===== config.mk =====
export PLATFORM = asap7
export DESIGN_NAME = burst_scheduler_flat
export DESIGN_NICKNAME = d
export VERILOG_FILES = /design/src/rtl/burst_sched_pkg.sv /design/src/rtl/burst_scheduler_if.sv /design/src/rtl/burst_len_calc.sv /design/src/rtl/burst_scheduler.sv /design/src/flat_wrapper.sv
export SDC_FILE = /design/constraint.sdc
export NUM_CORES = 1
export LEC_CHECK = 0
export BUFFER_PORTS_ARGS = -buffer_cell BUFx2_ASAP7_75t_R
export CORE_MARGIN = 1.2
export CORE_UTILIZATION = 51
export CORNER = TC
export DETAILED_ROUTE_END_ITERATION = 10
export GPL_ROUTABILITY_DRIVEN = 0
export PLACE_DENSITY_LB_ADDON = 0.3
export SETUP_SLACK_MARGIN = 20.0
export SLEW_MARGIN = 20
export SYNTH_ARGS = -nofsm -noshare
export SYNTH_HDL_FRONTEND = slang
export SYNTH_SLANG_ARGS = --single-unit

===== constraint.sdc =====
# times in ps, capacitances in fF
create_clock -name clk -period 270 [get_ports clk]
set_input_delay 13.5 -clock clk [delete_from_list [all_inputs] [get_ports clk]]
set_output_delay 13.5 -clock clk [all_outputs]
set_load 2 [all_outputs]

===== src/rtl/burst_sched_pkg.sv =====
// Shared types and constants for the burst scheduler: FSM states, register-bank
// map and the burst-size helper.
package burst_sched_pkg;

  typedef enum logic [2:0] {
    StIdle,
    StCmd,
    StFetch,
    StWbeat,
    StRbeat,
    StStore,
    StDone
  } state_e;

  localparam int unsigned LENGTH_ADDR         = 256;
  localparam int unsigned MAX_BURST_SIZE_ADDR = 257;
  localparam int unsigned START_REG_ADDR      = 258;
  localparam int unsigned DATA_REGS           = 256;

  // A programmed burst size of zero still moves one beat per burst.
  function automatic logic [7:0] eff_mbs(input logic [7:0] mbs);
    return (mbs == 8'd0) ? 8'd1 : mbs;
  endfunction

endpackage


===== src/rtl/burst_scheduler_if.sv =====
// Register-bank and burst-interface signals of the burst scheduler.
// The master modport is the scheduler side; slave is the bank/burst side.
interface burst_scheduler_if #(
  parameter int unsigned ADDR_W = 9,
  parameter int unsigned DATA_W = 8
);

  // Register bank -> scheduler
  logic              rb_db_start;
  logic [7:0]        rb_db_length;
  logic [7:0]        rb_db_max_burst_size;
  logic              rb_db_rw;
  logic [DATA_W-1:0] rb_db_data;
  logic              rb_db_ack;

  // Scheduler -> register bank
  logic              db_rb_req;
  logic [ADDR_W-1:0] db_rb_addr;
  logic [DATA_W-1:0] db_rb_data;
  logic              db_rb_idle;
  logic              db_rb_rd_done;

  // Burst command channel
  logic              bi_cmd_valid;
  logic              bi_cmd_ready;
  logic              bi_cmd_rw;
  logic [7:0]        bi_cmd_len;

  // Write beat channel
  logic [DATA_W-1:0] bi_wdata;
  logic              bi_wvalid;
  logic              bi_wready;
  logic              bi_wlast;

  // Read beat channel
  logic [DATA_W-1:0] bi_rdata;
  logic              bi_rvalid;
  logic              bi_rready;

  modport master (
    input  rb_db_start, rb_db_length, rb_db_max_burst_size, rb_db_rw, rb_db_data, rb_db_ack,
    output db_rb_req, db_rb_addr, db_rb_data, db_rb_idle, db_rb_rd_done,
    output bi_cmd_valid, bi_cmd_rw, bi_cmd_len,
    input  bi_cmd_ready,
    output bi_wdata, bi_wvalid, bi_wlast,
    input  bi_wready,
    input  bi_rdata, bi_rvalid,
    output bi_rready
  );

  modport slave (
    output rb_db_start, rb_db_length, rb_db_max_burst_size, rb_db_rw, rb_db_data, rb_db_ack,
    input  db_rb_req, db_rb_addr, db_rb_data, db_rb_idle, db_rb_rd_done,
    input  bi_cmd_valid, bi_cmd_rw, bi_cmd_len,
    output bi_cmd_ready,
    input  bi_wdata, bi_wvalid, bi_wlast,
    output bi_wready,
    output bi_rdata, bi_rvalid,
    input  bi_rready
  );

endinterface


===== src/rtl/burst_len_calc.sv =====
// Length of the next burst: the smaller of the bytes left and the effective
// maximum burst size.
module burst_len_calc (
  input  logic [7:0] rem,
  input  logic [7:0] mbs,
  output logic [7:0] len
);
  import burst_sched_pkg::*;

  logic [7:0] mbs_eff;

  always_comb begin
    mbs_eff = eff_mbs(mbs);
    len     = (rem < mbs_eff) ? rem : mbs_eff;
  end

endmodule


===== src/rtl/burst_scheduler.sv =====
// Splits a register-bank transfer into bursts, moving bytes between the bank's
// data registers and the burst interface one byte every two cycles.
module burst_scheduler #(
  parameter int unsigned ADDR_W = 9,
  parameter int unsigned DATA_W = 8
) (
  input logic                clk,
  input logic                rst,
  burst_scheduler_if.master  bus
);
  import burst_sched_pkg::*;

  state_e            state_q, state_d;
  logic [7:0]        rem_q, rem_d;
  logic [7:0]        beat_q, beat_d;
  logic [7:0]        ptr_q, ptr_d;
  logic [DATA_W-1:0] data_q, data_d;
  logic              rw_q, rw_d;
  logic              armed_q, armed_d;

  logic [7:0]        burst_len;
  logic [7:0]        rem_dec;
  logic [7:0]        beat_dec;
  state_e            after_beat;

  burst_len_calc u_len_calc (
    .rem (rem_q),
    .mbs (bus.rb_db_max_burst_size),
    .len (burst_len)
  );

  always_ff @(posedge clk or posedge rst) begin
    if (rst) begin
      state_q <= StIdle;
      rem_q   <= '0;
      beat_q  <= '0;
      ptr_q   <= '0;
      data_q  <= '0;
      rw_q    <= 1'b0;
      armed_q <= 1'b1;
    end else begin
      state_q <= state_d;
      rem_q   <= rem_d;
      beat_q  <= beat_d;
      ptr_q   <= ptr_d;
      data_q  <= data_d;
      rw_q    <= rw_d;
      armed_q <= armed_d;
    end
  end

  // Where a completed beat leads: next beat of this burst, a new burst, or the end.
  always_comb begin
    rem_dec  = rem_q - 8'd1;
    beat_dec = beat_q - 8'd1;
    if (beat_dec != 8'd0) begin
      after_beat = rw_q ? StFetch : StRbeat;
    end else if (rem_dec != 8'd0) begin
      after_beat = StCmd;
    end else begin
      after_beat = StDone;
    end
  end

  always_comb begin
    state_d = state_q;
    rem_d   = rem_q;
    beat_d  = beat_q;
    ptr_d   = ptr_q;
    data_d  = data_q;
    rw_d    = rw_q;
    // Re-arm only once the bank has dropped its start flag.
    armed_d = armed_q | ~bus.rb_db_start;

    unique case (state_q)
      StIdle: begin
        if (bus.rb_db_start && armed_q) begin
          armed_d = 1'b0;
          rw_d    = bus.rb_db_rw;
          rem_d   = bus.rb_db_length;
          ptr_d   = '0;
          state_d = (bus.rb_db_length == 8'd0) ? StDone : StCmd;
        end
      end
      StCmd: begin
        if (bus.bi_cmd_ready) begin
          beat_d  = burst_len;
          state_d = rw_q ? StFetch : StRbeat;
        end
      end
      StFetch: begin
        data_d  = bus.rb_db_data;
        state_d = StWbeat;
      end
      StWbeat: begin
        if (bus.bi_wready) begin
          ptr_d   = ptr_q + 8'd1;
          rem_d   = rem_dec;
          beat_d  = beat_dec;
          state_d = after_beat;
        end
      end
      StRbeat: begin
        if (bus.bi_rvalid) begin
          data_d  = bus.bi_rdata;
          state_d = StStore;
        end
      end
      StStore: begin
        ptr_d   = ptr_q + 8'd1;
        rem_d   = rem_dec;
        beat_d  = beat_dec;
        state_d = after_beat;
      end
      StDone: begin
        state_d = StIdle;
      end
      default: begin
        state_d = StIdle;
      end
    endcase
  end

  // Outputs decode registered state only; command fields are zero outside CMD.
  always_comb begin
    bus.db_rb_idle    = (state_q == StIdle);
    bus.db_rb_req     = (state_q == StFetch) || (state_q == StStore);
    bus.db_rb_addr    = ADDR_W'(ptr_q);
    bus.db_rb_data    = data_q;
    bus.db_rb_rd_done = (state_q == StDone) && !rw_q;

    bus.bi_cmd_valid  = (state_q == StCmd);
    bus.bi_cmd_rw     = (state_q == StCmd) && rw_q;
    bus.bi_cmd_len    = (state_q == StCmd) ? burst_len : 8'd0;

    bus.bi_wvalid     = (state_q == StWbeat);
    bus.bi_wdata      = data_q;
    bus.bi_wlast      = (state_q == StWbeat) && (beat_q == 8'd1);

    bus.bi_rready     = (state_q == StRbeat);
  end

`ifndef SYNTHESIS
  // The bank must acknowledge every access in the same cycle.
  a_bank_ack: assert property (@(posedge clk) disable iff (rst)
    bus.db_rb_req |-> bus.rb_db_ack);

  a_ptr_range: assert property (@(posedge clk) disable iff (rst)
    bus.db_rb_req |-> (32'(ptr_q) < DATA_REGS));

  a_cmd_stable: assert property (@(posedge clk) disable iff (rst)
    (bus.bi_cmd_valid && !bus.bi_cmd_ready) |=>
      (bus.bi_cmd_valid && $stable(bus.bi_cmd_rw)));

  a_w_stable: assert property (@(posedge clk) disable iff (rst)
    (bus.bi_wvalid && !bus.bi_wready) |=>
      (bus.bi_wvalid && $stable(bus.bi_wdata) && $stable(bus.bi_wlast)));
`endif

endmodule


===== src/flat_wrapper.sv =====
// flat-port wrapper written by rule: the top's interface ports become plain ports
module burst_scheduler_flat import burst_sched_pkg::*;
#(
  parameter int unsigned ADDR_W = 9,
  parameter int unsigned DATA_W = 8
)
  (clk, rst, bus_rb_db_start, bus_rb_db_length, bus_rb_db_max_burst_size, bus_rb_db_rw, bus_rb_db_data, bus_rb_db_ack, bus_db_rb_req, bus_db_rb_addr, bus_db_rb_data, bus_db_rb_idle, bus_db_rb_rd_done, bus_bi_cmd_valid, bus_bi_cmd_rw, bus_bi_cmd_len, bus_bi_cmd_ready, bus_bi_wdata, bus_bi_wvalid, bus_bi_wlast, bus_bi_wready, bus_bi_rdata, bus_bi_rvalid, bus_bi_rready);
  burst_scheduler_if #(.ADDR_W(ADDR_W), .DATA_W(DATA_W)) bus_i ();
  input logic clk;
  input logic rst;
  input wire logic [$bits(bus_i.rb_db_start)-1:0] bus_rb_db_start;
  input wire logic [$bits(bus_i.rb_db_length)-1:0] bus_rb_db_length;
  input wire logic [$bits(bus_i.rb_db_max_burst_size)-1:0] bus_rb_db_max_burst_size;
  input wire logic [$bits(bus_i.rb_db_rw)-1:0] bus_rb_db_rw;
  input wire logic [$bits(bus_i.rb_db_data)-1:0] bus_rb_db_data;
  input wire logic [$bits(bus_i.rb_db_ack)-1:0] bus_rb_db_ack;
  output wire logic [$bits(bus_i.db_rb_req)-1:0] bus_db_rb_req;
  output wire logic [$bits(bus_i.db_rb_addr)-1:0] bus_db_rb_addr;
  output wire logic [$bits(bus_i.db_rb_data)-1:0] bus_db_rb_data;
  output wire logic [$bits(bus_i.db_rb_idle)-1:0] bus_db_rb_idle;
  output wire logic [$bits(bus_i.db_rb_rd_done)-1:0] bus_db_rb_rd_done;
  output wire logic [$bits(bus_i.bi_cmd_valid)-1:0] bus_bi_cmd_valid;
  output wire logic [$bits(bus_i.bi_cmd_rw)-1:0] bus_bi_cmd_rw;
  output wire logic [$bits(bus_i.bi_cmd_len)-1:0] bus_bi_cmd_len;
  input wire logic [$bits(bus_i.bi_cmd_ready)-1:0] bus_bi_cmd_ready;
  output wire logic [$bits(bus_i.bi_wdata)-1:0] bus_bi_wdata;
  output wire logic [$bits(bus_i.bi_wvalid)-1:0] bus_bi_wvalid;
  output wire logic [$bits(bus_i.bi_wlast)-1:0] bus_bi_wlast;
  input wire logic [$bits(bus_i.bi_wready)-1:0] bus_bi_wready;
  input wire logic [$bits(bus_i.bi_rdata)-1:0] bus_bi_rdata;
  input wire logic [$bits(bus_i.bi_rvalid)-1:0] bus_bi_rvalid;
  output wire logic [$bits(bus_i.bi_rready)-1:0] bus_bi_rready;
  assign bus_i.rb_db_start = bus_rb_db_start;
  assign bus_i.rb_db_length = bus_rb_db_length;
  assign bus_i.rb_db_max_burst_size = bus_rb_db_max_burst_size;
  assign bus_i.rb_db_rw = bus_rb_db_rw;
  assign bus_i.rb_db_data = bus_rb_db_data;
  assign bus_i.rb_db_ack = bus_rb_db_ack;
  assign bus_db_rb_req = bus_i.db_rb_req;
  assign bus_db_rb_addr = bus_i.db_rb_addr;
  assign bus_db_rb_data = bus_i.db_rb_data;
  assign bus_db_rb_idle = bus_i.db_rb_idle;
  assign bus_db_rb_rd_done = bus_i.db_rb_rd_done;
  assign bus_bi_cmd_valid = bus_i.bi_cmd_valid;
  assign bus_bi_cmd_rw = bus_i.bi_cmd_rw;
  assign bus_bi_cmd_len = bus_i.bi_cmd_len;
  assign bus_i.bi_cmd_ready = bus_bi_cmd_ready;
  assign bus_bi_wdata = bus_i.bi_wdata;
  assign bus_bi_wvalid = bus_i.bi_wvalid;
  assign bus_bi_wlast = bus_i.bi_wlast;
  assign bus_i.bi_wready = bus_bi_wready;
  assign bus_i.bi_rdata = bus_bi_rdata;
  assign bus_i.bi_rvalid = bus_bi_rvalid;
  assign bus_bi_rready = bus_i.bi_rready;
  burst_scheduler #(.ADDR_W(ADDR_W), .DATA_W(DATA_W)) u_core (.clk(clk), .rst(rst), .bus(bus_i));
endmodule

===== asap7_excerpts/config.mk =====
# From asap7/config.mk (excerpt)
# The design's config.mk overrides what is set with ?=.
export DONT_USE_CELLS          = *x1p*_ASAP7* *xp*_ASAP7*
export DONT_USE_CELLS          += SDF* ICG*
export MIN_ROUTING_LAYER       ?= M2
export MIN_CLK_ROUTING_LAYER   ?= M4
export MAX_ROUTING_LAYER       ?= M7

===== asap7_excerpts/tech.lef =====
# From asap7/lef/asap7_tech_1x_201209.lef (excerpt)
LAYER M2
  TYPE ROUTING ;
  DIRECTION HORIZONTAL ;
  WIDTH 0.018 ;
  PITCH 0.045 0.036 ;
END M2
LAYER M3
  TYPE ROUTING ;
  DIRECTION VERTICAL ;
  PITCH 0.036 ;
  WIDTH 0.018 ;
END M3
LAYER M4
  TYPE ROUTING ;
  DIRECTION HORIZONTAL ;
  PITCH 0.048 ;
  WIDTH 0.024 ;
END M4
LAYER M5
  TYPE ROUTING ;
  DIRECTION VERTICAL ;
  PITCH 0.048 ;
  WIDTH 0.024 ;
END M5
LAYER M6
  TYPE ROUTING ;
  DIRECTION HORIZONTAL ;
  PITCH 0.064 ;
  WIDTH 0.032 ;
END M6
LAYER M7
  TYPE ROUTING ;
  DIRECTION VERTICAL ;
  PITCH 0.064 ;
  WIDTH 0.032 ;
  TYPE ROUTING ;
  DIRECTION VERTICAL ;
END M7
# From asap7/lef/asap7sc7p5t_28_R_1x_220121a.lef (excerpt)
SITE asap7sc7p5t
  CLASS CORE ;
  SIZE 0.054 BY 0.270 ;
END asap7sc7p5t

===== asap7_excerpts/setRC.tcl =====
# From asap7/setRC.tcl (excerpt)
# Resistance in kohm and capacitance in fF, per um of wire. Final timing uses extracted values instead.
set_layer_rc -layer M2 -resistance 4.62311E-02 -capacitance 1.84542E-01
set_layer_rc -layer M3 -resistance 3.63251E-02 -capacitance 1.53955E-01
set_layer_rc -layer M4 -resistance 2.03083E-02 -capacitance 1.89434E-01
set_layer_rc -layer M5 -resistance 1.93005E-02 -capacitance 1.71593E-01
set_layer_rc -layer M6 -resistance 1.18619E-02 -capacitance 1.76146E-01
set_layer_rc -layer M7 -resistance 1.25311E-02 -capacitance 1.47030E-01
set_wire_rc -signal -resistance 3.23151E-02 -capacitance 1.73323E-01
set_wire_rc -clock -resistance 5.13971E-02 -capacitance 1.44549E-01

===== asap7_excerpts/cells.lib =====
/* Excerpt of the cell library that the flow read, with its values unchanged. Cells: for some kinds
   of gate, the type with the most instances after synthesis of run 1. It also covers part of the
   worst setup path after layout of run 1. Delay tables are given for some arcs of that path. Of an
   arc's conditions, only those that set its delay on the path are kept. The other tables are
   samples, cut to their first index points. Units and nominal conditions, the same in each file,
   are given once. Other cells, attributes and tables are omitted. */
/* asap7/lib/NLDM/asap7sc7p5t_AO_RVT_TT_nldm_211120.lib.gz */
library (asap7sc7p5t_AO_RVT_TT_nldm_211120) {
  delay_model : table_lookup;
  capacitive_load_unit (1,ff);
  leakage_power_unit : "1pW";
  time_unit : "1ps";
  voltage_unit : "1V";
  nom_temperature : 25;
  nom_voltage : 0.7;
  operating_conditions (PVT_0P7V_25C) {
    process : 1;
    temperature : 25;
    voltage : 0.7;
  }
  lu_table_template (delay_template_7x7_x1) {
    variable_1 : input_net_transition;
    variable_2 : total_output_net_capacitance;
  }
  power_lut_template (power_template_7x7_x1) {
    variable_1 : input_transition_time;
    variable_2 : total_output_net_capacitance;
  }
  cell (AO21x1_ASAP7_75t_R) {
    area : 0.08748;
    leakage_power () {
      value : 121.333;
    }
    pin (Y) {
      direction : output;
      function : "(A1 * A2) + (B)";
      max_capacitance : 46.08;
      internal_power () {
        related_pin : "B";
        when : "(!A1 * !A2)";
        rise_power (power_template_7x7_x1) {
          index_1 ("5, 10");
          index_2 ("0.72, 1.44, 2.88");
          values ( \
            "0.101072, 0.105126, 0.108445", \
            "0.096912, 0.100737, 0.104178" \
          );
        }
      }
    }
    pin (A1) {
      direction : input;
      capacitance : 0.556025;
      rise_capacitance : 0.556025;
      fall_capacitance : 0.547479;
    }
    pin (A2) {
      direction : input;
      capacitance : 0.57002;
      rise_capacitance : 0.57002;
      fall_capacitance : 0.56961;
    }
    pin (B) {
      direction : input;
      capacitance : 0.570737;
      rise_capacitance : 0.56451;
      fall_capacitance : 0.570737;
    }
  }
  cell (AOI21x1_ASAP7_75t_R) {
    area : 0.11664;
    pin (Y) {
      direction : output;
      function : "(!A1 * !B) + (!A2 * !B)";
      max_capacitance : 23.04;
      timing () {
        related_pin : "B";
        timing_sense : negative_unate;
        timing_type : combinational;
        when : "(A1 * !A2)";
        cell_rise (delay_template_7x7_x1) {
          index_1 ("5, 10, 20, 40, 80, 160, 320");
          index_2 ("0.36, 0.72, 1.44, 2.88, 5.76, 11.52, 23.04");
          values ( \
            "8.80199, 10.2761, 13.1697, 18.8431, 30.0584, 52.3643, 96.8933", \
            "10.3047, 11.7541, 14.7002, 20.4118, 31.6265, 53.9589, 98.4339", \
            "13.0771, 14.8806, 17.9231, 23.5692, 34.8207, 57.2122, 101.641", \
            "16.8376, 19.17, 23.2923, 30.0869, 41.5055, 63.7484, 108.211", \
            "21.7051, 24.8988, 30.3837, 39.5375, 54.1464, 77.5279, 121.396", \
            "28.1571, 32.4026, 39.7459, 52.1511, 71.3536, 102.296, 149.052", \
            "36.7224, 42.3474, 52.0501, 68.4358, 94.4841, 135.466, 197.9" \
          );
        }
      }
    }
    pin (A1) {
      direction : input;
      capacitance : 1.11252;
      rise_capacitance : 1.09883;
      fall_capacitance : 1.11252;
    }
    pin (A2) {
      direction : input;
      capacitance : 0.963289;
      rise_capacitance : 0.963289;
      fall_capacitance : 0.962465;
    }
    pin (B) {
      direction : input;
      capacitance : 1.13437;
      rise_capacitance : 1.13437;
      fall_capacitance : 1.1324;
    }
  }
}
/* asap7/lib/NLDM/asap7sc7p5t_INVBUF_RVT_TT_nldm_220122.lib.gz */
library (asap7sc7p5t_INVBUF_RVT_TT_nldm_211120) {
  lu_table_template (delay_template_7x7_x1) {
    variable_1 : input_net_transition;
    variable_2 : total_output_net_capacitance;
  }
  cell (BUFx3_ASAP7_75t_R) {
    area : 0.08748;
    pin (Y) {
      direction : output;
      function : "A";
      max_capacitance : 92.16;
      timing () {
        related_pin : "A";
        timing_sense : positive_unate;
        timing_type : combinational;
        cell_fall (delay_template_7x7_x1) {
          index_1 ("5, 10, 20, 40, 80, 160, 320");
          index_2 ("1.44, 2.88, 5.76, 11.52, 23.04, 46.08, 92.16");
          values ( \
            "16.6395, 18.8667, 22.6254, 29.2754, 41.9648, 67.0208, 116.975", \
            "18.3329, 20.5664, 24.3236, 30.9962, 43.6936, 68.7655, 118.733", \
            "22.0225, 24.2364, 27.9728, 34.4761, 47.1618, 72.2073, 122.171", \
            "28.2286, 30.5576, 34.4179, 41.1153, 53.6814, 78.6843, 128.637", \
            "36.802, 39.3076, 43.3931, 50.3196, 63.009, 88.0221, 137.98", \
            "48.5232, 51.374, 55.7983, 62.9923, 75.8811, 100.929, 150.946", \
            "64.3952, 67.6884, 72.6856, 80.5673, 93.6845, 118.575, 168.232" \
          );
        }
      }
    }
    pin (A) {
      direction : input;
      capacitance : 0.62959;
      rise_capacitance : 0.62959;
      fall_capacitance : 0.629566;
    }
  }
  cell (INVx1_ASAP7_75t_R) {
    area : 0.04374;
    leakage_power () {
      value : 51.1588;
    }
    pin (Y) {
      direction : output;
      function : "!A";
      max_capacitance : 46.08;
    }
    pin (A) {
      direction : input;
      capacitance : 0.619928;
      rise_capacitance : 0.619928;
      fall_capacitance : 0.619647;
    }
  }
}
/* asap7/lib/NLDM/asap7sc7p5t_SEQ_RVT_TT_nldm_220123.lib */
library (asap7sc7p5t_SEQ_RVT_TT_nldm_220123) {
  power_lut_template (passive_power_template_7x1) {
    variable_1 : input_transition_time;
  }
  cell (DFFASRHQNx1_ASAP7_75t_R) {
    area : 0.37908;
    leakage_power () {
      value : 288.555;
    }
    pin (QN) {
      direction : output;
      function : "IQN";
      max_capacitance : 46.08;
    }
    pin (CLK) {
      direction : input;
      capacitance : 0.462899;
      rise_capacitance : 0.462899;
      fall_capacitance : 0.461096;
      internal_power () {
        when : "(!D * !RESETN * !SETN * !QN)";
        rise_power (passive_power_template_7x1) {
          index_1 ("5, 10, 20");
          values ( \
            "0.267014, 0.264108, 0.259228" \
          );
        }
      }
    }
    pin (D) {
      direction : input;
      capacitance : 0.561679;
      rise_capacitance : 0.561679;
      fall_capacitance : 0.558755;
    }
    pin (RESETN) {
      direction : input;
      capacitance : 0.73979;
      rise_capacitance : 0.73979;
      fall_capacitance : 0.737324;
    }
    pin (SETN) {
      direction : input;
      capacitance : 1.07945;
      rise_capacitance : 1.07724;
      fall_capacitance : 1.07945;
    }
    ff (IQN,IQNN) {
      clear : "!SETN";
      clocked_on : "CLK";
      next_state : "!D";
      preset : "!RESETN";
    }
  }
}
/* asap7/lib/NLDM/asap7sc7p5t_SIMPLE_RVT_TT_nldm_211120.lib.gz */
library (asap7sc7p5t_SIMPLE_RVT_TT_nldm_211120) {
  lu_table_template (delay_template_7x7_x1) {
    variable_1 : input_net_transition;
    variable_2 : total_output_net_capacitance;
  }
  cell (XNOR2x2_ASAP7_75t_R) {
    area : 0.16038;
    pin (Y) {
      direction : output;
      function : "(A * B) + (!A * !B)";
      max_capacitance : 92.16;
      timing () {
        related_pin : "B";
        timing_sense : negative_unate;
        timing_type : combinational;
        when : "!A";
        cell_fall (delay_template_7x7_x1) {
          index_1 ("5, 10, 20, 40, 80, 160, 320");
          index_2 ("1.44, 2.88, 5.76, 11.52, 23.04, 46.08, 92.16");
          values ( \
            "34.1295, 37.7838, 43.7251, 54.0229, 73.1925, 110.789, 185.707", \
            "35.6131, 39.2336, 45.1802, 55.4651, 74.6497, 112.252, 187.178", \
            "38.2382, 41.883, 47.8217, 58.1077, 77.2829, 114.908, 189.825", \
            "42.1618, 45.8018, 51.7357, 62.0223, 81.1895, 118.785, 193.701", \
            "47.7911, 51.4048, 57.3205, 67.564, 86.7248, 124.338, 199.27", \
            "55.7011, 59.3283, 65.2642, 75.5284, 94.6766, 132.29, 207.137", \
            "66.5066, 70.1011, 76.0546, 86.3914, 105.582, 143.169, 218.006" \
          );
        }
      }
    }
    pin (A) {
      direction : input;
      capacitance : 0.972655;
      rise_capacitance : 0.968393;
      fall_capacitance : 0.972655;
    }
    pin (B) {
      direction : input;
      capacitance : 0.940348;
      rise_capacitance : 0.940348;
      fall_capacitance : 0.83577;
    }
  }
}

# == Use of the excerpt's cells after synthesis of run 1 ==
# synth_cell_usage
cell,count,area_um2
INVx1,39,1.706
DFFASRHQNx1,37,14.026
AO21x1,36,3.149
XNOR2x2,7,1.123
BUFx3,5,0.437
AOI21x1,3,0.350
other types (40),241,26.769
all cells,368,47.560

# == Worst setup path after layout of run 1, arc by arc ==
# Extracted parasitics: loads include the wires, and delays are computed at the effective capacitance, not at the whole load.
# layout_launch
kind,reg-to-output
launch_clock_arrival_ps,53.4
# layout_arcs
cell,pins,edge_in_out,wire_delay_in_ps,input_transition_ps,load_fF,cell_delay_ps,t_out_ps
DFFASRHQNx1,CLK -> QN,rise -> rise,0.0,35.4,1.88,68.4,121.9
XNOR2x2,B -> Y,rise -> fall,0.2,30.7,1.34,40.1,162.1
OR4x1,C -> Y,fall -> fall,0.1,11.6,1.53,41.8,203.9
BUFx3,A -> Y,fall -> fall,0.1,20.0,1.25,21.7,225.8
AOI21x1,B -> Y,fall -> rise,0.1,7.7,4.42,25.6,251.5
OA21x2,A1 -> Y,rise -> rise,0.3,45.8,0.74,30.7,282.5
OA21x2,A2 -> Y,rise -> rise,0.1,10.2,1.37,21.8,304.4
BUFx6f,A -> Y,rise -> rise,0.1,11.8,2.58,16.7,321.2
# layout_capture
arrival_time_ps,321.6
required_time_ps,256.5
path_slack_ps,-65.1

==> flow_metrics.py, run 1 <==
metrics = {
    "status": {
        "status": "complete, but fails checks",
        "failed_checks": "setup timing",
    },
    "global_route": {
        "grt_use_total_pct": 10.0,
        "grt_first_pass_wirelength_um": 1970,
        "grt_pass1_vias": 4238,
        "grt-ovfl-total": 0,
        "grt_max_degree": 38,
    },
    "power": {
        "internal_power_mw": 1.09,
        "p_switching_mw": 0.807,
        "power.share.sequential_pct": 16.6,
        "switching_share_pct": 42.6,
        "leakagePower_nw": 60.0,
        "power.total_mw": 1.89,
        "peakVddDrop_uv": 8770,
        "combPwrFrac_pct": 78.5,
        "power_frac_clock_pct": 4.9,
        "power.density_mw_per_mm2": 27500,
    },
    "die": {
        "start_util_pct": 52.4,
        "design.die.area_um2": 145,
        "num_rows": 35,
        "fp.dieW_um": 12.1,
        "coreArea_um2": 90.8,
        "io_pins": 81,
        "die_y_um": 12.1,
    },
    "yosys": {
        "syn-instance-count": 368,
        "syn_area_um2": 47.6,
        "synth_warnings": 1,
        "synth_ff_type": "DFFASRHQNx1",
        "synthTopCellsByArea": "DFFASRHQNx1 (29%), OA21x2 (7.3%), AO21x1 (6.6%)",
        "ys_seq_elements": 37,
        "seq_area_frac_synth_pct": 29.5,
        "synth_top_area_share_pct": 29.5,
        "synth_top_cell_by_area": "DFFASRHQNx1",
        "syn_area_per_cell_um2": 0.129,
        "synthArstFlopShare_pct": 100,
        "yosysUniqueCellTypes": 46,
    },
    "critical_path": {
        "crit_fanout": 7,
        "crit_start": "u_core.rem_q[7]",
        "crit_path_cell_trace": "XNOR2x2 -> OR4x1 -> BUFx3 -> AOI21x1 -> OA21x2 -> OA21x2 -> BUFx6f",
        "endpoint_kind": "output port",
        "worst_setup_path_start_kind": "flop",
        "worstPathRequired_ps": 257,
        "path_class": "reg -> out",
        "cp_slowest_stage_delay_ps": 68,
        "cp_common_cell": "OA21x2",
        "arrival_ps": 322,
        "timing.rr.start": "u_core.rem_q[7]",
        "crit_slowest_cell": "DFFASRHQNx1",
    },
    "final_layout": {
        "finalInstanceArea_um2": 68.9,
        "nets": 618,
        "diodes": 0,
        "drive_gt1_share_pct": 54.9,
        "final_cell_mix": "BUFx2 (98), BUFx3 (61), BUFx6f (38)",
        "layoutNonFillerInstCount": 649,
        "final_common_cell": "BUFx2",
        "regArea_um2": 14.0,
        "area_delta_synth_final_pct": 44.8,
        "nFillCells": 451,
        "multi_input_area_um2": 30.5,
        "fin_util_pct": 75.8,
    },
    "clocking": {
        "clk_latency_ps": 55,
        "htree_num_levels": 2,
        "clk_pin_slew_ps": 36,
        "cts_tree": "done",
        "cts.sink_count": 37,
        "numCtsBuffers": 5,
        "clk_path_buf_depth": 2,
        "root_buffer": "BUFx2",
    },
    "sta": {
        "skew_ps": 5.36,
        "period_minus_slack_ps": 335,
        "min_period_over_period_pct": 124,
        "slew_headroom_pct": 64.1,
        "hold_violations": 0,
        "finalSetupViolations": 26,
        "maxSlewViolCount": 0,
        "max_freq_mhz": 2980,
        "worst_hold_slack_ps": 2.23,
        "worst_pin_slew_ps": 115,
        "setup_slack_ps": -65.1,
        "rsz0062_at_grt": "true",
    },
    "drt": {
        "drt_pass1_iterations": 4,
        "drc": 0,
        "first_iter_violations": 110,
        "ant_nets": 0,
        "wl_per_cell_um": 1.92,
        "drt-total-wl_um": 1240,
        "vias": 4468,
        "vias_per_cell": 6.88,
    },
    "run": {
        "cap_violations": 0,
    },
    "placement": {
        "hpwl_um": 901,
        "placed_cells": 581,
        "numPortBuffers": 78,
        "post_dp_cell_area_um2": 59.9,
    },
    "min_path": {
        "hp-class": "in -> reg",
        "hp-start": "bus_rb_db_max_burst_size[1]",
    },
}
[synthesized netlist by cell type (all sizes together), types with 3 or more instances]
cell type,number
INV,41
AO21,39
DFFASRHQN,37
OA21,34
NAND2,29
BUF,28
AND3,24
AND2,20
AOI221,12
OAI21,11
OR3,10
XNOR2,9
NOR2,8
AND4,7
OA211,7
OA22,6
OR4,6
OR2,5
AO221,4
AOI211,4
AO22,3
AOI21,3
[critical path, delay by kind of cell, from the launching register on]
kind	cells	cell delay (ps)
DFF	1	68
AOI/OAI and AO/OA	3	78
xor gates and xnor gates	1	40
buffers and inverters	2	38
and+or+nand+nor	1	42
[through the flow]
stage / setup TNS (ps) / setup WS [ps]
detailed placement: -5.79 / -1.86
CTS: -490 / -65.9
global placement: 0 / 2.80
finish: -539 / -65.1
floorplan: -14.0 / -5.31
global route: -794 / -76.8
[repair_timing]
item | 4_1_cts | 5_1_grt
hold buffers | 26 | 2
endpoints found under the setup margin | 50 | 51
resized for setup | 63 | 23
setup buffers | 24 | 6
cloned | 1 | 1
hold endpoints to repair | 59 | 2
pin swaps | 43 | 30
[power by group through the flow]
stage | Combinational, mW | Clock, mW | Sequential [mW]
floorplan | 0.930 | 0 | 0.328
global route | 1.54 | 0.0986 | 0.319
finish | 1.49 | 0.0936 | 0.314
CTS | 1.42 | 0.0936 | 0.308
detailed placement | 1.22 | 0 | 0.316
global placement | 1.21 | 0 | 0.314
[cells by family after synthesis]
family,Yosys count,share of synthesized area (%)
flip-flops,37,29.5
buffers and inverters,69,9.60
XOR/XNOR,11,3.77
other,2,0.184
adder cells (fa/ha/maj),1,0.276
AND/OR/NAND/NOR,115,22.9
AO/OA/AOI/OAI,133,33.8
[registers in the layout (all words and copies together) (netlist names)]
signal               count
u_core.rw_q              1
u_core.ptr_q             8
u_core.beat_q            8
u_core.bus.bi_wdata      8
u_core.state_q           3
u_core.armed_q           1
u_core.rem_q             8
[final timing paths]
check                                    endpoint  slack, ps  depth (start not counted)
max                             bus_bi_cmd_len[6]        -65                          7
min                              u_core.beat_q[1]          2                          4
max reg2reg                      u_core.beat_q[0]        -14                          7
min reg2reg                u_core.bus.bi_wdata[7]         69                          2
max in group asynchronous          u_core.armed_q        202                          4
min in group asynchronous       u_core.state_q[1]         11                          4
[metal layers]
layer / wire (µm) / global-route usage (%)
M7: 0 / 0
M3: 615 / 20.6
M5: 58 / 3.35
M2: 433 / 22.2
M6: 0 / 0
M4: 135 / 2.57
[area by class of cell]
cell class	count	share of cell area [%]
Multi-Input combinational cell	261	44.3
Tie cell	38	2.41
Clock buffer	7	0.889
Timing Repair Buffer	194	26.0
Sequential cell	37	20.4
Tap cell	70	2.96
Clock inverter	1	0.106
Inverter	41	2.90
Power figures use the tool's default switching activity.
==> run 2: changes to the inputs <==
- CORE_UTILIZATION: 51 -> 50
- SYNTH_HIERARCHICAL: not set -> 1
- SYNTH_MINIMUM_KEEP_SIZE: not set -> 0
==> run 2 against run 1 <==
Net effect:
- the flow still finishes with violations (setup timing)
- clock power fell by 2%
- sequential power rose by 3%
- synthesized cell count fell by 5.2%
- via count fell by 4.9%
- global-route usage rose by 0.53 points
- maximum frequency fell by 20%
- sequential share of layout area rose by 0.93 points
- combinational power fell by 9%
- final area fell by 4.4%
- power fell by 6.4%
- count of clock-buffer cells in the layout did not move
- worst setup slack got worse by 84 ps
- critical endpoint is now bus_bi_cmd_len[0]
- highest routed layer unchanged
==> flow_metrics.py, run 2 <==
metrics = {
    "clocking": {
        "clk_path_buf_depth": 2,
        "htree_num_levels": 2,
        "clk_latency_ps": 53,
        "cts.sink_count": 37,
        "clk_pin_slew_ps": 37,
        "numCtsBuffers": 5,
        "root_buffer": "BUFx2",
        "cts_tree": "done",
    },
    "power": {
        "power_frac_clock_pct": 5.2,
        "power.share.sequential_pct": 18.3,
        "combPwrFrac_pct": 76.5,
        "internal_power_mw": 1.05,
        "switching_share_pct": 40.8,
        "peakVddDrop_uv": 9060,
        "p_switching_mw": 0.724,
        "power.density_mw_per_mm2": 26900,
        "power.total_mw": 1.77,
        "leakagePower_nw": 58.3,
    },
    "drt": {
        "wl_per_cell_um": 1.89,
        "drc": 0,
        "vias": 4247,
        "vias_per_cell": 6.72,
        "drt_pass1_iterations": 3,
        "first_iter_violations": 138,
        "ant_nets": 0,
        "drt-total-wl_um": 1190,
    },
    "die": {
        "num_rows": 33,
        "io_pins": 81,
        "coreArea_um2": 81.8,
        "start_util_pct": 52.0,
        "design.die.area_um2": 135,
        "fp.dieW_um": 11.6,
        "die_y_um": 11.6,
    },
    "yosys": {
        "synth.most_common_cell": "INVx1",
        "ys_seq_elements": 37,
        "synth_warnings": 34,
        "syn-instance-count": 349,
        "synthTopCellsByArea": "DFFASRHQNx1 (33%), AND3x1 (8.4%), AO21x1 (7.2%)",
        "synth_ff_type": "DFFASRHQNx1",
        "seq_area_frac_synth_pct": 33.0,
        "synth_top_cell_by_area": "DFFASRHQNx1",
        "synth_top_area_share_pct": 33.0,
        "syn_area_per_cell_um2": 0.122,
        "syn_area_um2": 42.6,
        "synthTopCellsByCount": "INVx1 (51), AND3x1 (41), DFFASRHQNx1 (37), AO21x1 (35), OA21x2 (24)",
        "synthArstFlopShare_pct": 100,
        "yosysUniqueCellTypes": 40,
    },
    "placement": {
        "hpwl_um": 801,
        "numPortBuffers": 78,
    },
    "final_layout": {
        "diodes": 0,
        "final_cell_mix": "BUFx2 (91), BUFx3 (69), INVx1 (45)",
        "drive_gt1_share_pct": 53.0,
        "final_common_cell": "BUFx2",
        "fin_util_pct": 80.6,
        "area_delta_synth_final_pct": 54.8,
        "nets": 605,
    },
    "critical_path": {
        "timing.rr.start": "u_core/rem_q[7]",
        "path_buf_inv": 2,
        "rrSetupSlack_ps": -113,
        "cp_slowest_stage_delay_ps": 70,
        "crit_path_cell_trace": "INVx2 -> XOR2x1 -> AO221x1 -> OR4x1 -> OR4x2 -> NAND2x2 -> OA21x2 -> AND3x1 -> BUFx3",
        "worst_setup_path_start_kind": "flop",
        "crit_slowest_cell": "DFFASRHQNx1",
        "rr_worst_depth": 11,
        "regToRegEndpoint": "u_core/beat_q[3]",
        "crit_family": "simple AND/OR/NAND/NOR gates",
        "arrival_ps": 406,
        "endpoint_kind": "output port",
        "crit_fanout": 8,
        "path_depth": 9,
        "crit_path_end": "bus_bi_cmd_len[0]",
        "crit_start": "u_core/rem_q[7]",
        "worstPathRequired_ps": 257,
        "path_class": "reg -> out",
    },
    "sta": {
        "period_minus_slack_ps": 419,
        "rsz0062_at_grt": "true",
        "slew_headroom_pct": 64.0,
        "skew_ps": 4.77,
        "worst_pin_slew_ps": 115,
        "max_freq_mhz": 2390,
        "maxSlewViolCount": 0,
        "min_period_over_period_pct": 155,
        "setup_slack_ps": -149,
        "finalSetupViolations": 42,
        "hold_violations": 0,
    },
    "status": {
        "failed_checks": "setup timing",
        "status": "complete, but fails checks",
    },
    "global_route": {
        "grt_use_total_pct": 10.6,
        "grt_first_pass_wirelength_um": 1890,
        "grt_pass1_vias": 3982,
        "grt-ovfl-total": 0,
        "grt_max_degree": 38,
    },
    "run": {
        "cap_violations": 0,
    },
    "min_path": {
        "hold_depth": 4,
        "hp-class": "in -> reg",
    },
}
-- run 2: cell types whose count changed after synthesis, sizes merged, moves of 4 or more --
cell	before	now
AND2	20	11
AND3	24	42
AND4	7	3
AOI21	3	10
AOI211	4	0
AOI22	2	6
AOI221	12	0
INV	41	51
NAND2	29	20
OA21	34	24
OA22	6	2
XNOR2	9	2
-- run 2: timing repair --
action	in CTS	in global routing
endpoints found under the hold margin	52	1
gates resized for setup	79	20
hold buffers	21	1
pin swaps	34	21
setup buffers	21	9
endpoints found under the setup margin	51	52
gates cloned	4	1
-- run 2: layout make-up --
class	count	area, µm²
Fill cell	358	15.9
Clock buffer	7	0.612
Sequential cell	37	14.0
Tap cell	66	1.92
Tie cell	38	1.66
Inverter	51	2.36
Timing Repair Buffer	198	19.2
Multi-Input combinational cell	234	26.0
Clock inverter	1	0.0729
-- run 2: worst min-delay path by stage --
| stage | start | endpoint | slack (ps) |
|---|---|---|---|
| 2_1_floorplan | bus_rb_db_start | u_core/armed_q | 8 |
| 3_3_place_gp | bus_rb_db_start | u_core/armed_q | 30 |
| 3_5_place_dp | bus_rb_db_start | u_core/armed_q | 30 |
| 4_1_cts | bus_rb_db_length[1] | u_core/rem_q[1] | 0.4 |
| 5_1_grt | bus_bi_wready | u_core/state_q[1] | -0.6 |
| 6_report | bus_bi_wready | u_core/state_q[1] | 1 |
-- run 2: through the flow --
stage | TNS, ps | instances | setup slack (ps) | area, µm² | hold slack (ps)
after floorplan | -893 | 385 | -77.0 | 45.3 | 7.70
after global placement | -1003 | 567 | -74.2 | 56.6 | 29.6
after detailed placement | -1068 | 567 | -78.9 | 56.6 | 30.0
after CTS | -1640 | 621 | -140 | 63.8 | 0.422
after global routing | -2268 | 632 | -162 | 65.9 | -0.641
final | -1988 | 632 | -149 | 65.9 | 1.47
-- run 2: power by group through the flow --
stage | Sequential, mW | Combinational [mW] | Clock, mW
2_1_floorplan | 0.338 | 0.775 | 0
3_3_place_gp | 0.320 | 1.04 | 0
3_5_place_dp | 0.321 | 1.05 | 0
4_1_cts | 0.317 | 1.26 | 0.0928
5_1_grt | 0.329 | 1.40 | 0.0976
6_report | 0.324 | 1.36 | 0.0920
-- run 2: per-layer routing --
metal | routed length [µm] | global-route usage (%) | share of wire (%)
M2 | 403 | 23.0 | 34
M3 | 611 | 22.6 | 51
M4 | 126 | 2.53 | 11
M5 | 51 | 3.16 | 4.3
M6 | 0 | 0 | 0
M7 | 0 | 0 | 0
-- run 2: kinds of logic after synthesis --
kind of cell | synth area share, %
other | 0.206
AOI/OAI and AO/OA | 29.8
xor gates and xnor gates | 1.58
and+or+nand+nor | 24.2
adders and majority gates | 0.651
DFF | 33.0
buffers and inverters | 10.7
-- run 2: worst min-delay path, cell delays in order --
cell,delay (ps)
BUFx2,17
INVx1,9
AND4x1,18
AO21x1,18
